$ cat src/rtl/fetch_cycle_if.sv
// Instruction-memory request/response bus between the fetch stage (master)
// and the instruction memory (slave).
`timescale 1ns/1ps
interface fetch_cycle_if;
  logic        imem_req;
  logic [31:0] imem_addr;
  logic        imem_ready;
  logic [31:0] imem_rdata;

  modport master (
    output imem_req,
    output imem_addr,
    input  imem_ready,
    input  imem_rdata
  );

  modport slave (
    input  imem_req,
    input  imem_addr,
    output imem_ready,
    output imem_rdata
  );
endinterface

$ cat src/rtl/fetch_cycle.sv
// Fetch stage with IF/ID register, hold buffer for stalled returns and discard of stale requests.
// Optional macro FETCH_MISALIGN_TRAP_EN: flag misaligned redirect targets on misalignF.
`timescale 1ns/1ps
module fetch_cycle #(
  parameter logic [31:0] RESET_PC  = 32'h0000_0000,
  parameter logic [31:0] NOP_INSTR = 32'h0000_0013
) (
  input  logic               clk,
  input  logic               reset,
  input  logic               StallF,
  input  logic               FlushD,
  input  logic               PCSrcE,
  input  logic [31:0]        PCTargetE,
  fetch_cycle_if.master      imem,
  output logic [31:0]        instructionF,
  output logic [31:0]        PCF,
  output logic [31:0]        PCPlus4F,
  output logic               validF,
  output logic               misalignF
);

  typedef enum logic [1:0] {IDLE, FETCH, HOLD, DISCARD} fetchState_t;

  fetchState_t stateQ, stateD;
  logic [31:0] pc_q;
  logic [31:0] disc_addr_q;
  logic [31:0] holdWordQ;

  logic        wordAvail;
  logic [31:0] availWord;
  logic        wordConsumed;
  logic        captureDisc;
  logic        captureHold;
  logic [31:0] targetAligned;

  function automatic logic [31:0] alignPc(input logic [31:0] target);
    return {target[31:2], 2'b00};
  endfunction

  function automatic logic isMisaligned(input logic [31:0] target);
    return target[1:0] != 2'b00;
  endfunction

  assign targetAligned = alignPc(PCTargetE);

  always_comb begin
    imem.imem_req  = (stateQ == FETCH) || (stateQ == DISCARD);
    imem.imem_addr = (stateQ == DISCARD) ? disc_addr_q : pc_q;
  end

  // A word offered to IF/ID comes either live from memory or from the hold buffer
  always_comb begin
    wordAvail    = ((stateQ == FETCH) && imem.imem_ready) || (stateQ == HOLD);
    availWord    = (stateQ == HOLD) ? holdWordQ : imem.imem_rdata;
    wordConsumed = wordAvail && !StallF && !FlushD && !PCSrcE;
  end

  always_comb begin
    stateD      = stateQ;
    captureDisc = 1'b0;
    captureHold = 1'b0;
    unique case (stateQ)
      IDLE: stateD = FETCH;
      FETCH: begin
        if (PCSrcE) begin
          if (!imem.imem_ready) begin
            stateD      = DISCARD;
            captureDisc = 1'b1;
          end
        end else if (imem.imem_ready && !wordConsumed) begin
          stateD      = HOLD;
          captureHold = 1'b1;
        end
      end
      HOLD: begin
        if (PCSrcE || wordConsumed) stateD = FETCH;
      end
      DISCARD: begin
        if (imem.imem_ready) stateD = FETCH;
      end
      default: stateD = IDLE;
    endcase
  end

  always_ff @(posedge clk or negedge reset) begin
    if (!reset) begin
      stateQ      <= IDLE;
      pc_q        <= RESET_PC;
      disc_addr_q <= 32'h0;
      holdWordQ   <= 32'h0;
    end else begin
      stateQ <= stateD;
      if (PCSrcE)            pc_q <= targetAligned;
      else if (wordConsumed) pc_q <= pc_q + 32'd4;
      if (captureDisc) disc_addr_q <= pc_q;
      if (captureHold) holdWordQ   <= imem.imem_rdata;
    end
  end

  // IF/ID boundary: bubble on redirect/flush beats stall, stall beats load
  always_ff @(posedge clk or negedge reset) begin
    if (!reset) begin
      instructionF <= NOP_INSTR;
      PCF          <= 32'h0;
      validF       <= 1'b0;
    end else if (PCSrcE || FlushD) begin
      instructionF <= NOP_INSTR;
      validF       <= 1'b0;
    end else if (!StallF) begin
      if (wordAvail) begin
        instructionF <= availWord;
        PCF          <= pc_q;
        validF       <= 1'b1;
      end else begin
        instructionF <= NOP_INSTR;
        validF       <= 1'b0;
      end
    end
  end

  assign PCPlus4F = PCF + 32'd4;

`ifdef FETCH_MISALIGN_TRAP_EN
  logic misalignQ;

  always_ff @(posedge clk or negedge reset) begin
    if (!reset) misalignQ <= 1'b0;
    else        misalignQ <= PCSrcE && isMisaligned(PCTargetE);
  end

  assign misalignF = misalignQ;
`else
  assign misalignF = 1'b0;
`endif

endmodule

$ cat src/flat_wrapper.sv
// flat-port wrapper written by rule: the top's interface ports become plain ports
module fetch_cycle_flat 
#(
  parameter logic [31:0] RESET_PC  = 32'h0000_0000,
  parameter logic [31:0] NOP_INSTR = 32'h0000_0013
)
  (clk, reset, StallF, FlushD, PCSrcE, PCTargetE, instructionF, PCF, PCPlus4F, validF, misalignF, imem_imem_req, imem_imem_addr, imem_imem_ready, imem_imem_rdata);
  fetch_cycle_if imem_i ();
  input  logic clk;
  input  logic reset;
  input  logic StallF;
  input  logic FlushD;
  input  logic PCSrcE;
  input  logic [31:0] PCTargetE;
  output logic [31:0] instructionF;
  output logic [31:0] PCF;
  output logic [31:0] PCPlus4F;
  output logic validF;
  output logic misalignF;
  output wire logic [$bits(imem_i.imem_req)-1:0] imem_imem_req;
  output wire logic [$bits(imem_i.imem_addr)-1:0] imem_imem_addr;
  input wire logic [$bits(imem_i.imem_ready)-1:0] imem_imem_ready;
  input wire logic [$bits(imem_i.imem_rdata)-1:0] imem_imem_rdata;
  assign imem_imem_req = imem_i.imem_req;
  assign imem_imem_addr = imem_i.imem_addr;
  assign imem_i.imem_ready = imem_imem_ready;
  assign imem_i.imem_rdata = imem_imem_rdata;
  fetch_cycle #(.RESET_PC(RESET_PC), .NOP_INSTR(NOP_INSTR)) u_core (.clk(clk), .reset(reset), .StallF(StallF), .FlushD(FlushD), .PCSrcE(PCSrcE), .PCTargetE(PCTargetE), .imem(imem_i), .instructionF(instructionF), .PCF(PCF), .PCPlus4F(PCPlus4F), .validF(validF), .misalignF(misalignF));
endmodule
$ cat config.mk
export PLATFORM = asap7
export DESIGN_NAME = fetch_cycle_flat
export DESIGN_NICKNAME = d
export VERILOG_FILES = /design/src/rtl/fetch_cycle_if.sv /design/src/rtl/fetch_cycle.sv /design/src/flat_wrapper.sv
export SDC_FILE = /design/constraint.sdc
export NUM_CORES = 1
export LEC_CHECK = 0
export BUFFER_PORTS_ARGS = -buffer_cell BUFx2_ASAP7_75t_R
export CORE_MARGIN = 1
export CORE_UTILIZATION = 54
export CORNER = TC
export CTS_CLUSTER_SIZE = 40
export DETAILED_ROUTE_END_ITERATION = 6
export PLACE_DENSITY = 0.8
export SLEW_MARGIN = 30
export SYNTH_ARGS = -nofsm -noshare
export SYNTH_HDL_FRONTEND = slang
export SYNTH_SLANG_ARGS = --single-unit
$ cat constraint.sdc
# times in ps, capacitances in fF
create_clock -name clk -period 980 [get_ports clk]
set_input_delay 49 -clock clk [delete_from_list [all_inputs] [get_ports clk]]
set_output_delay 49 -clock clk [all_outputs]
set_load 1 [all_outputs]
==> results.rst, run 1 <==
.. list-table::
   :header-rows: 1

   * - Metric
     - Value
   * - Pwr dens
     - 4920 nW/um^2
   * - Hold slack
     - 4.20 ps
   * - Wire length the detailed router placed on M2
     - 929 microns
   * - Yosys top cell area share
     - 46.8%
   * - Final Setup Violations
     - 0
   * - Wire length of the first global-routing pass
     - 4160 microns
   * - Leakage power figure
     - 108 nW
   * - Per-cell routed wire length
     - 1.88 microns
   * - Area of the die
     - 301 sq um
   * - Most frequent cells after synthesis
     - 157 x DFFASRHQNx1_ASAP7_75t_R, 143 x NAND2x1_ASAP7_75t_R, 110 x OA21x2_ASAP7_75t_R, 98 x INVx1_ASAP7_75t_R, 65 x BUFx2_ASAP7_75t_R
   * - HP Class
     - in -> reg
   * - Final total power
     - 0.775 mW
   * - Aggregate global-route resource usage
     - 10.4%
   * - Dominant cell type by area after synthesis
     - DFFASRHQNx1_ASAP7_75t_R
   * - Total M4 wirelength after detailed routing
     - 343 microns
   * - Worst endpoint required time
     - 931 ps
   * - Clock buffers created by TritonCTS
     - 17
   * - Ratio of final minimum period to clock period
     - 53.0%
   * - Number of endpoints with negative hold slack in the final report
     - 0
   * - Number of fill cells
     - 1193
   * - Critical Path AT
     - 471 ps
   * - Multi-input gate area in the final layout
     - 58.5 sq um
   * - Clk slew on worst S/H paths
     - 16 ps
   * - Dominant synthesized flop cell
     - DFFASRHQNx1_ASAP7_75t_R
   * - M3 routed WL
     - 1240 microns
   * - Clock Sink Count
     - 157
   * - Routed via count
     - 9454
   * - Setup Skew
     - 5.48 ps
   * - Maximum number of pins on one net before global-route repair
     - 105
   * - Die width
     - 17.4 microns
   * - Cell count after synthesis
     - 882
   * - First-iteration detailed-routing DRC count
     - 199
   * - Length of the first detailed-routing pass in iterations
     - 4
   * - Fmax
     - 1920 MHz
   * - Top-level port count
     - 201
   * - RD Place Congestion
     - 0.563
   * - Starting density of the core
     - 55.1%
   * - Top cells by area in the synthesized netlist
     - DFFASRHQNx1_ASAP7_75t_R 47%, NAND2x1_ASAP7_75t_R 9.8%, OA21x2_ASAP7_75t_R 8.8%
   * - Die height
     - 17.4 microns
   * - Average cell area after synthesis
     - 0.144 sq um
   * - Vias in the first global route
     - 8659
   * - Final-stage net count
     - 1327
   * - Via-per-instance ratio
     - 6.86
   * - # diodes
     - 0
   * - H-tree levels
     - 4
   * - Floorplan Core Area
     - 231 sq um
   * - Type of destination of the critical path
     - primary output
   * - Synth-to-Final Area Change
     - 23.9%
   * - Normalized max-slew margin
     - 40.0%
   * - Post-Synthesis Cell Area
     - 127 sq um
   * - Final TNS setup
     - 0 ps
   * - Root Driver
     - BUFx4_ASAP7_75t_R
   * - Hold Path Depth
     - 3
   * - Run status
     - completed
   * - Total buffers and inverters traversed by the critical path
     - 1
   * - TritonCTS clock tree
     - built
   * - Number of antenna-violating nets in the routed design
     - 0
   * - Fraction of final layout cells with drive strength greater than 1
     - 37.9%
   * - Detailed placer's ending HPWL
     - 1810 microns
   * - CTS Buffer Depth
     - 2
   * - Total gr overflow
     - 0
   * - Post-CTS setup-driven buffer insertion count
     - 0
   * - Post-synth cell types
     - 35
   * - FF-to-FF path depth
     - 6
   * - Port Buf Inserts
     - 191
   * - Drc violations
     - 0
   * - Maximum fanout count along the critical path
     - 10
   * - Sequential element share of the synthesized area
     - 46.8%
   * - Seq. cell area
     - 59.5 sq um
   * - Critical path's slowest cell
     - DFFASRHQNx1_ASAP7_75t_R
   * - Number of warning messages in the yosys log
     - 1
   * - Clk Latency, worst-skew pair
     - 84 ps
   * - Number of maximum-capacitance constraint violations
     - 0
   * - Worst-margin pin slew
     - 192 ps
   * - Crit-path cells
     - OR5x1, OR5x1, OR4x1, OR4x1, XNOR2x1, BUFx2
   * - Final-report max-slew violation count
     - 0
   * - Final WL
     - 2590 microns
   * - Critical path depth
     - 6
   * - Worst supply voltage drop on vdd
     - 2.09 mV
   * - Most frequent cell after synthesis
     - DFFASRHQNx1_ASAP7_75t_R
   * - Share of flip-flops with an asynchronous set or reset
     - 100%
   * - Setup crit start kind
     - register
   * - Biggest cell delay along the critical path
     - 80 ps
   * - Kind of cell with the highest combined delay on the critical path
     - simple AND/OR/NAND/NOR gates
   * - Unrepaired setup endpoints after global routing
     - no
   * - Seq cells post-synth
     - 157
   * - Row Count
     - 56
   * - Shortest clock period the worst path allows after layout
     - 520 ps
   * - Worst Setup Path Type
     - reg -> out
## kinds of logic after synthesis
group,synth area share [%]
other,0.0688
XOR/XNOR,3.06
AND/OR/NAND/NOR,19.1
buffers and inverters,7.21
AO/OA/AOI/OAI,23.8
flip-flops,46.8
## routing by layer
layer | part of all wire (%) | track usage, %
M4 | 13 | 3.87
M3 | 48 | 20.4
M5 | 3.0 | 2.66
M2 | 36 | 24.7
M7 | 0 | 0
M6 | 0 | 0
## state kept, by name, indices dropped and copies added, names as in the netlist
register / cells
u_core.holdWordQ: 32
u_core.instructionF: 32
u_core.PCF: 30
u_core.disc_addr_q: 30
u_core.pc_q: 30
u_core.stateQ: 2
u_core.validF: 1
## tightest hold or removal path: stages
cell                delay, ps
BUFx2_ASAP7_75t_R          15
AO22x1_ASAP7_75t_R         20
AO21x1_ASAP7_75t_R         17
## path summary, 6_finish.rpt
check	from	to	slack (ps)
worst max-delay path	u_core.PCF[3]	PCPlus4F[31]	460
worst min register to register	u_core.disc_addr_q[31]	u_core.disc_addr_q[31]	56
worst min-delay path	PCTargetE[26]	u_core.pc_q[26]	4
worst max register to register	u_core.stateQ[0]	u_core.pc_q[31]	524
min in group asynchronous	reset	u_core.holdWordQ[8]	9
max in group asynchronous	reset	u_core.instructionF[1]	768
## timing repair
action / 4_1_cts / 5_1_grt
gates resized for setup: 0 / 0
hold buffers: 52 / 5
endpoints found under the hold margin: 104 / 6
## per-stage QoR
step	instances	cell area (sq um)	util (%)	setup WS, ps
after floorplan	1044	134	-	598
after global placement	1287	147	63.8	533
after detailed placement	1287	147	63.8	529
after CTS	1368	156	67.5	457
after global routing	1379	158	68.2	446
final	1379	158	68.2	460
## cells in the final DEF (no fill, tap or decap), types with 6 or more instances in the layout
cell type | synthesis | routed
OA21x2_ASAP7_75t_R | 110 | 110
TIEHIx1_ASAP7_75t_R | 1 | 157
OR2x2_ASAP7_75t_R | 17 | 17
AO221x1_ASAP7_75t_R | 6 | 6
TIELOx1_ASAP7_75t_R | 1 | 7
OR3x1_ASAP7_75t_R | 23 | 23
AO22x1_ASAP7_75t_R | 40 | 40
NAND2x1_ASAP7_75t_R | 143 | 143
AO21x1_ASAP7_75t_R | 30 | 30
BUFx2_ASAP7_75t_R | 65 | 247
AND3x1_ASAP7_75t_R | 6 | 6
BUFx10_ASAP7_75t_R | 0 | 18
INVx1_ASAP7_75t_R | 98 | 98
OAI21x1_ASAP7_75t_R | 40 | 40
AND2x2_ASAP7_75t_R | 28 | 28
INVx3_ASAP7_75t_R | 0 | 6
AOI21x1_ASAP7_75t_R | 18 | 18
XNOR2x2_ASAP7_75t_R | 19 | 19
AO32x1_ASAP7_75t_R | 7 | 7
OR4x1_ASAP7_75t_R | 18 | 18
NOR2x1_ASAP7_75t_R | 15 | 15
DFFASRHQNx1_ASAP7_75t_R | 157 | 157
## final cells by class
class,instances,area share (%)
clock buffer,20,2.51
sequential,157,37.8
timing repair buffer,260,12.8
tap,112,2.07
tie,164,4.55
clock inverter,9,0.481
inverter,99,2.76
multi-input combinational,558,37.1
## report_power, final
part | total, mW | switching, mW | internal [mW]
Clock | 0.160 | 0.0726 | 0.0874
Sequential | 0.313 | 0.0595 | 0.253
Combinational | 0.303 | 0.129 | 0.174
Total | 0.775 | 0.261 | 0.514
(Power assumes the default switching activity.)
==> inputs of run 2 (changes only) <==
CORE_UTILIZATION = 51   (was 54)
PLACE_DENSITY = 0.79   (was 0.8)
clock period = 420 ps   (was 980 ps; I/O delays follow)
==> run 2 against run 1 <==
  * The run now ends with setup timing unresolved
  * Critical path depth rose by 1
  * Core utilization rose by 0.35 points
  * Clock skew rose by 1.2 ps
  * Wire length rose by 8.0%
  * Highest routed layer unchanged
==> results.rst, run 2 (synthesized netlist as in run 1, its figures left out) <==
.. list-table::
   :header-rows: 1

   * - Metric
     - Value
   * - Run status
     - finished, violations left
   * - Violations in the final reports
     - setup timing
   * - Root Driver
     - BUFx4_ASAP7_75t_R
   * - Clk Latency, worst-skew pair
     - 87 ps (+3 ps)
   * - Via-per-instance ratio
     - 6.63 (-3.2%)
   * - H-tree levels
     - 4 (unchanged)
   * - Synth-to-Final Area Change
     - 33.1%
   * - Setup crit start kind
     - register
   * - Shortest clock period the worst path allows after layout
     - 438 ps
   * - Wire length of the first global-routing pass
     - 4490 microns (+7.9%)
   * - Final-stage net count
     - 1466 (+10%)
   * - Final-report max-slew violation count
     - 0 (unchanged)
   * - Biggest cell delay along the critical path
     - 62 ps (-18 ps)
   * - # diodes
     - 0 (unchanged)
   * - Fraction of final layout cells with drive strength greater than 1
     - 44.1% (+6.3 points)
   * - Setup Skew
     - 6.65 ps (+1.18 ps)
   * - Maximum number of pins on one net before global-route repair
     - 89 (-15%)
   * - Ratio of final minimum period to clock period
     - 104%
   * - Cells after DPL
     - 1305 (+1.4%)
   * - Number of maximum-capacitance constraint violations
     - 0 (unchanged)
   * - Most common cell after layout, fill and taps aside
     - BUFx2_ASAP7_75t_R
   * - Worst setup slack for register-to-register paths
     - 62 ps (-462 ps)
   * - Die height
     - 17.8 microns (+2.6%)
   * - Detailed placer's ending HPWL
     - 1860 microns (+2.5%)
   * - Regs by FF count
     - u_core.holdWordQ x32, u_core.instructionF x32
   * - Number of endpoints with negative hold slack in the final report
     - 0 (unchanged)
   * - Floorplan Core Area
     - 247 sq um (+6.9%)
   * - Worst supply voltage drop on vdd
     - 5.35 mV (+160%)
   * - Vias in the first global route
     - 9335 (+7.8%)
   * - Length of the first detailed-routing pass in iterations
     - 4 (unchanged)
   * - Worst Setup Path Type
     - reg -> out
   * - Final non-filler cell total
     - 1525 (+11%)
   * - Final TNS setup
     - -102 ps (-102 ps)
   * - TritonCTS clock tree
     - built
   * - Number of fill cells
     - 1188 (-0.42%)
   * - Die width
     - 17.8 microns (+2.6%)
   * - Clock buffers created by TritonCTS
     - 17 (unchanged)
   * - Leakage power figure
     - 120 nW (+11%)
   * - Worst-margin pin slew
     - 217 ps (+25.2 ps)
   * - CTS Buffer Depth
     - 2 (unchanged)
   * - Routed via count
     - 10100 (+7.0%)
   * - Aggregate global-route resource usage
     - 10.6% (+0.19 points)
   * - Critical path's slowest cell
     - DFFASRHQNx1_ASAP7_75t_R
   * - First-iteration detailed-routing DRC count
     - 269 (+35%)
   * - Area of the die
     - 317 sq um (+5.2%)
   * - Final Setup Violations
     - 11 (+11)
   * - Top-level port count
     - 201 (unchanged)
   * - Drc violations
     - 0 (unchanged)
   * - Final WL
     - 2800 microns (+8.0%)
   * - Commonest cells after routing, fill and taps aside
     - 354 x BUFx2_ASAP7_75t_R, 157 x DFFASRHQNx1_ASAP7_75t_R, 157 x TIEHIx1_ASAP7_75t_R
   * - Fmax
     - 2290 MHz
   * - Total buffers and inverters traversed by the critical path
     - 2 (+1)
   * - Critical Path AT
     - 417 ps (-54 ps)
   * - Crit-path cells
     - OR5x1, OR5x1, BUFx3, OR4x1, NOR2x1, XNOR2x2, BUFx3
   * - Port Buf Inserts
     - 191 (unchanged)
   * - Worst endpoint required time
     - 399 ps (-532 ps)
   * - Per-cell routed wire length
     - 1.83 microns (-2.3%)
   * - Number of antenna-violating nets in the routed design
     - 0 (unchanged)
   * - Share of the core filled with cells in the final layout
     - 68.6% (+0.35 points)
   * - Pwr dens
     - 11300 nW/um^2 (+130%)
   * - Kind of cell with the highest combined delay on the critical path
     - simple AND/OR/NAND/NOR gates
   * - Total gr overflow
     - 0 (unchanged)
   * - Starting density of the core
     - 51.5% (-3.5 points)
   * - Final Worst Setup Slack
     - -17.5 ps (-478 ps)
   * - Type of destination of the critical path
     - primary output
   * - Clock Sink Count
     - 157 (unchanged)
   * - Normalized max-slew margin
     - 32.1% (-7.9 points)
   * - Clk slew on worst S/H paths
     - 19 ps (+3 ps)
   * - Row Count
     - 58 (+3.6%)
   * - Unrepaired setup endpoints after global routing
     - yes
   * - RD Place Congestion
     - 0.557 (-0.96%)
   * - HP Class
     - in -> reg
   * - Maximum fanout count along the critical path
     - 5 (-5)
[run 2: changes by cell type in the layout (fill, tap and decap cells not counted), sizes merged]
cell	change
BUF	+137
CKINVDC	+4
OR4	+1
[run 2: stage by stage]
| step | instance area, sq um | power, mW | hold WS (ps) | setup WS (ps) |
|---|---|---|---|---|
| floorplan | 134 | 1.22 | -5.67 | 66.3 |
| global placement | 149 | 1.43 | 45.0 | 38.0 |
| detailed placement | 149 | 1.44 | 45.2 | 35.0 |
| CTS | 169 | 1.92 | 0.366 | -20.2 |
| global route | 169 | 1.98 | 0.262 | -30.0 |
| finish | 169 | 1.92 | 2.28 | -17.5 |
[run 2: final cells by class]
type | instances | area (sq um) | share of cell area [%]
multi-input combinational | 559 | 58.6 | 34.6
inverter | 99 | 4.34 | 2.57
tap | 116 | 3.38 | 2.00
sequential | 157 | 59.5 | 35.1
tie | 164 | 7.17 | 4.24
timing repair buffer | 398 | 30.3 | 17.9
clock buffer | 19 | 3.78 | 2.23
clock inverter | 13 | 2.26 | 1.33
[run 2: timing repair]
item,in CTS,in global routing
gates resized for setup,13,2
pin swaps,18,8
setup endpoints to repair,13,14
setup buffers,8,1
hold endpoints to repair,140,20
hold buffers,173,5
gates cloned,1,0
[run 2: power by group]
part,switching [mW],total (mW),internal (mW)
sequential,0.134,0.723,0.589
combinational,0.327,0.789,0.462
clock,0.198,0.406,0.207
[run 2: final timing paths]
check	to	start	cells past startpoint
worst min register to register	u_core.disc_addr_q[13]	u_core.disc_addr_q[13]	1
worst min-delay path	u_core.pc_q[2]	PCSrcE	4
worst max-delay path	PCPlus4F[27]	u_core.PCF[3]	7
min in group asynchronous	u_core.holdWordQ[5]	reset	5
max in group asynchronous	u_core.instructionF[0]	reset	5
worst max register to register	u_core.pc_q[3]	u_core.stateQ[1]	7
[run 2: metal layers]
layer  global-route usage (%)  wire length (microns)  vias up
M7                          0                      0        -
M6                          0                      0        0
M5                       2.77                     90        0
M4                       3.29                    349      103
M3                       21.6                   1380      737
M2                       24.6                    973     5466
M1                          -                      -     3811
[run 2: worst reg2reg max path, stage by stage (launching register included)]
cell and delay, ps:
DFFASRHQNx1_ASAP7_75t_R 77, INVx1_ASAP7_75t_R 33, AND2x2_ASAP7_75t_R 37, OA21x2_ASAP7_75t_R 50
BUFx6f_ASAP7_75t_R 41, AND2x2_ASAP7_75t_R 50, AO222x2_ASAP7_75t_R 43, BUFx2_ASAP7_75t_R 20
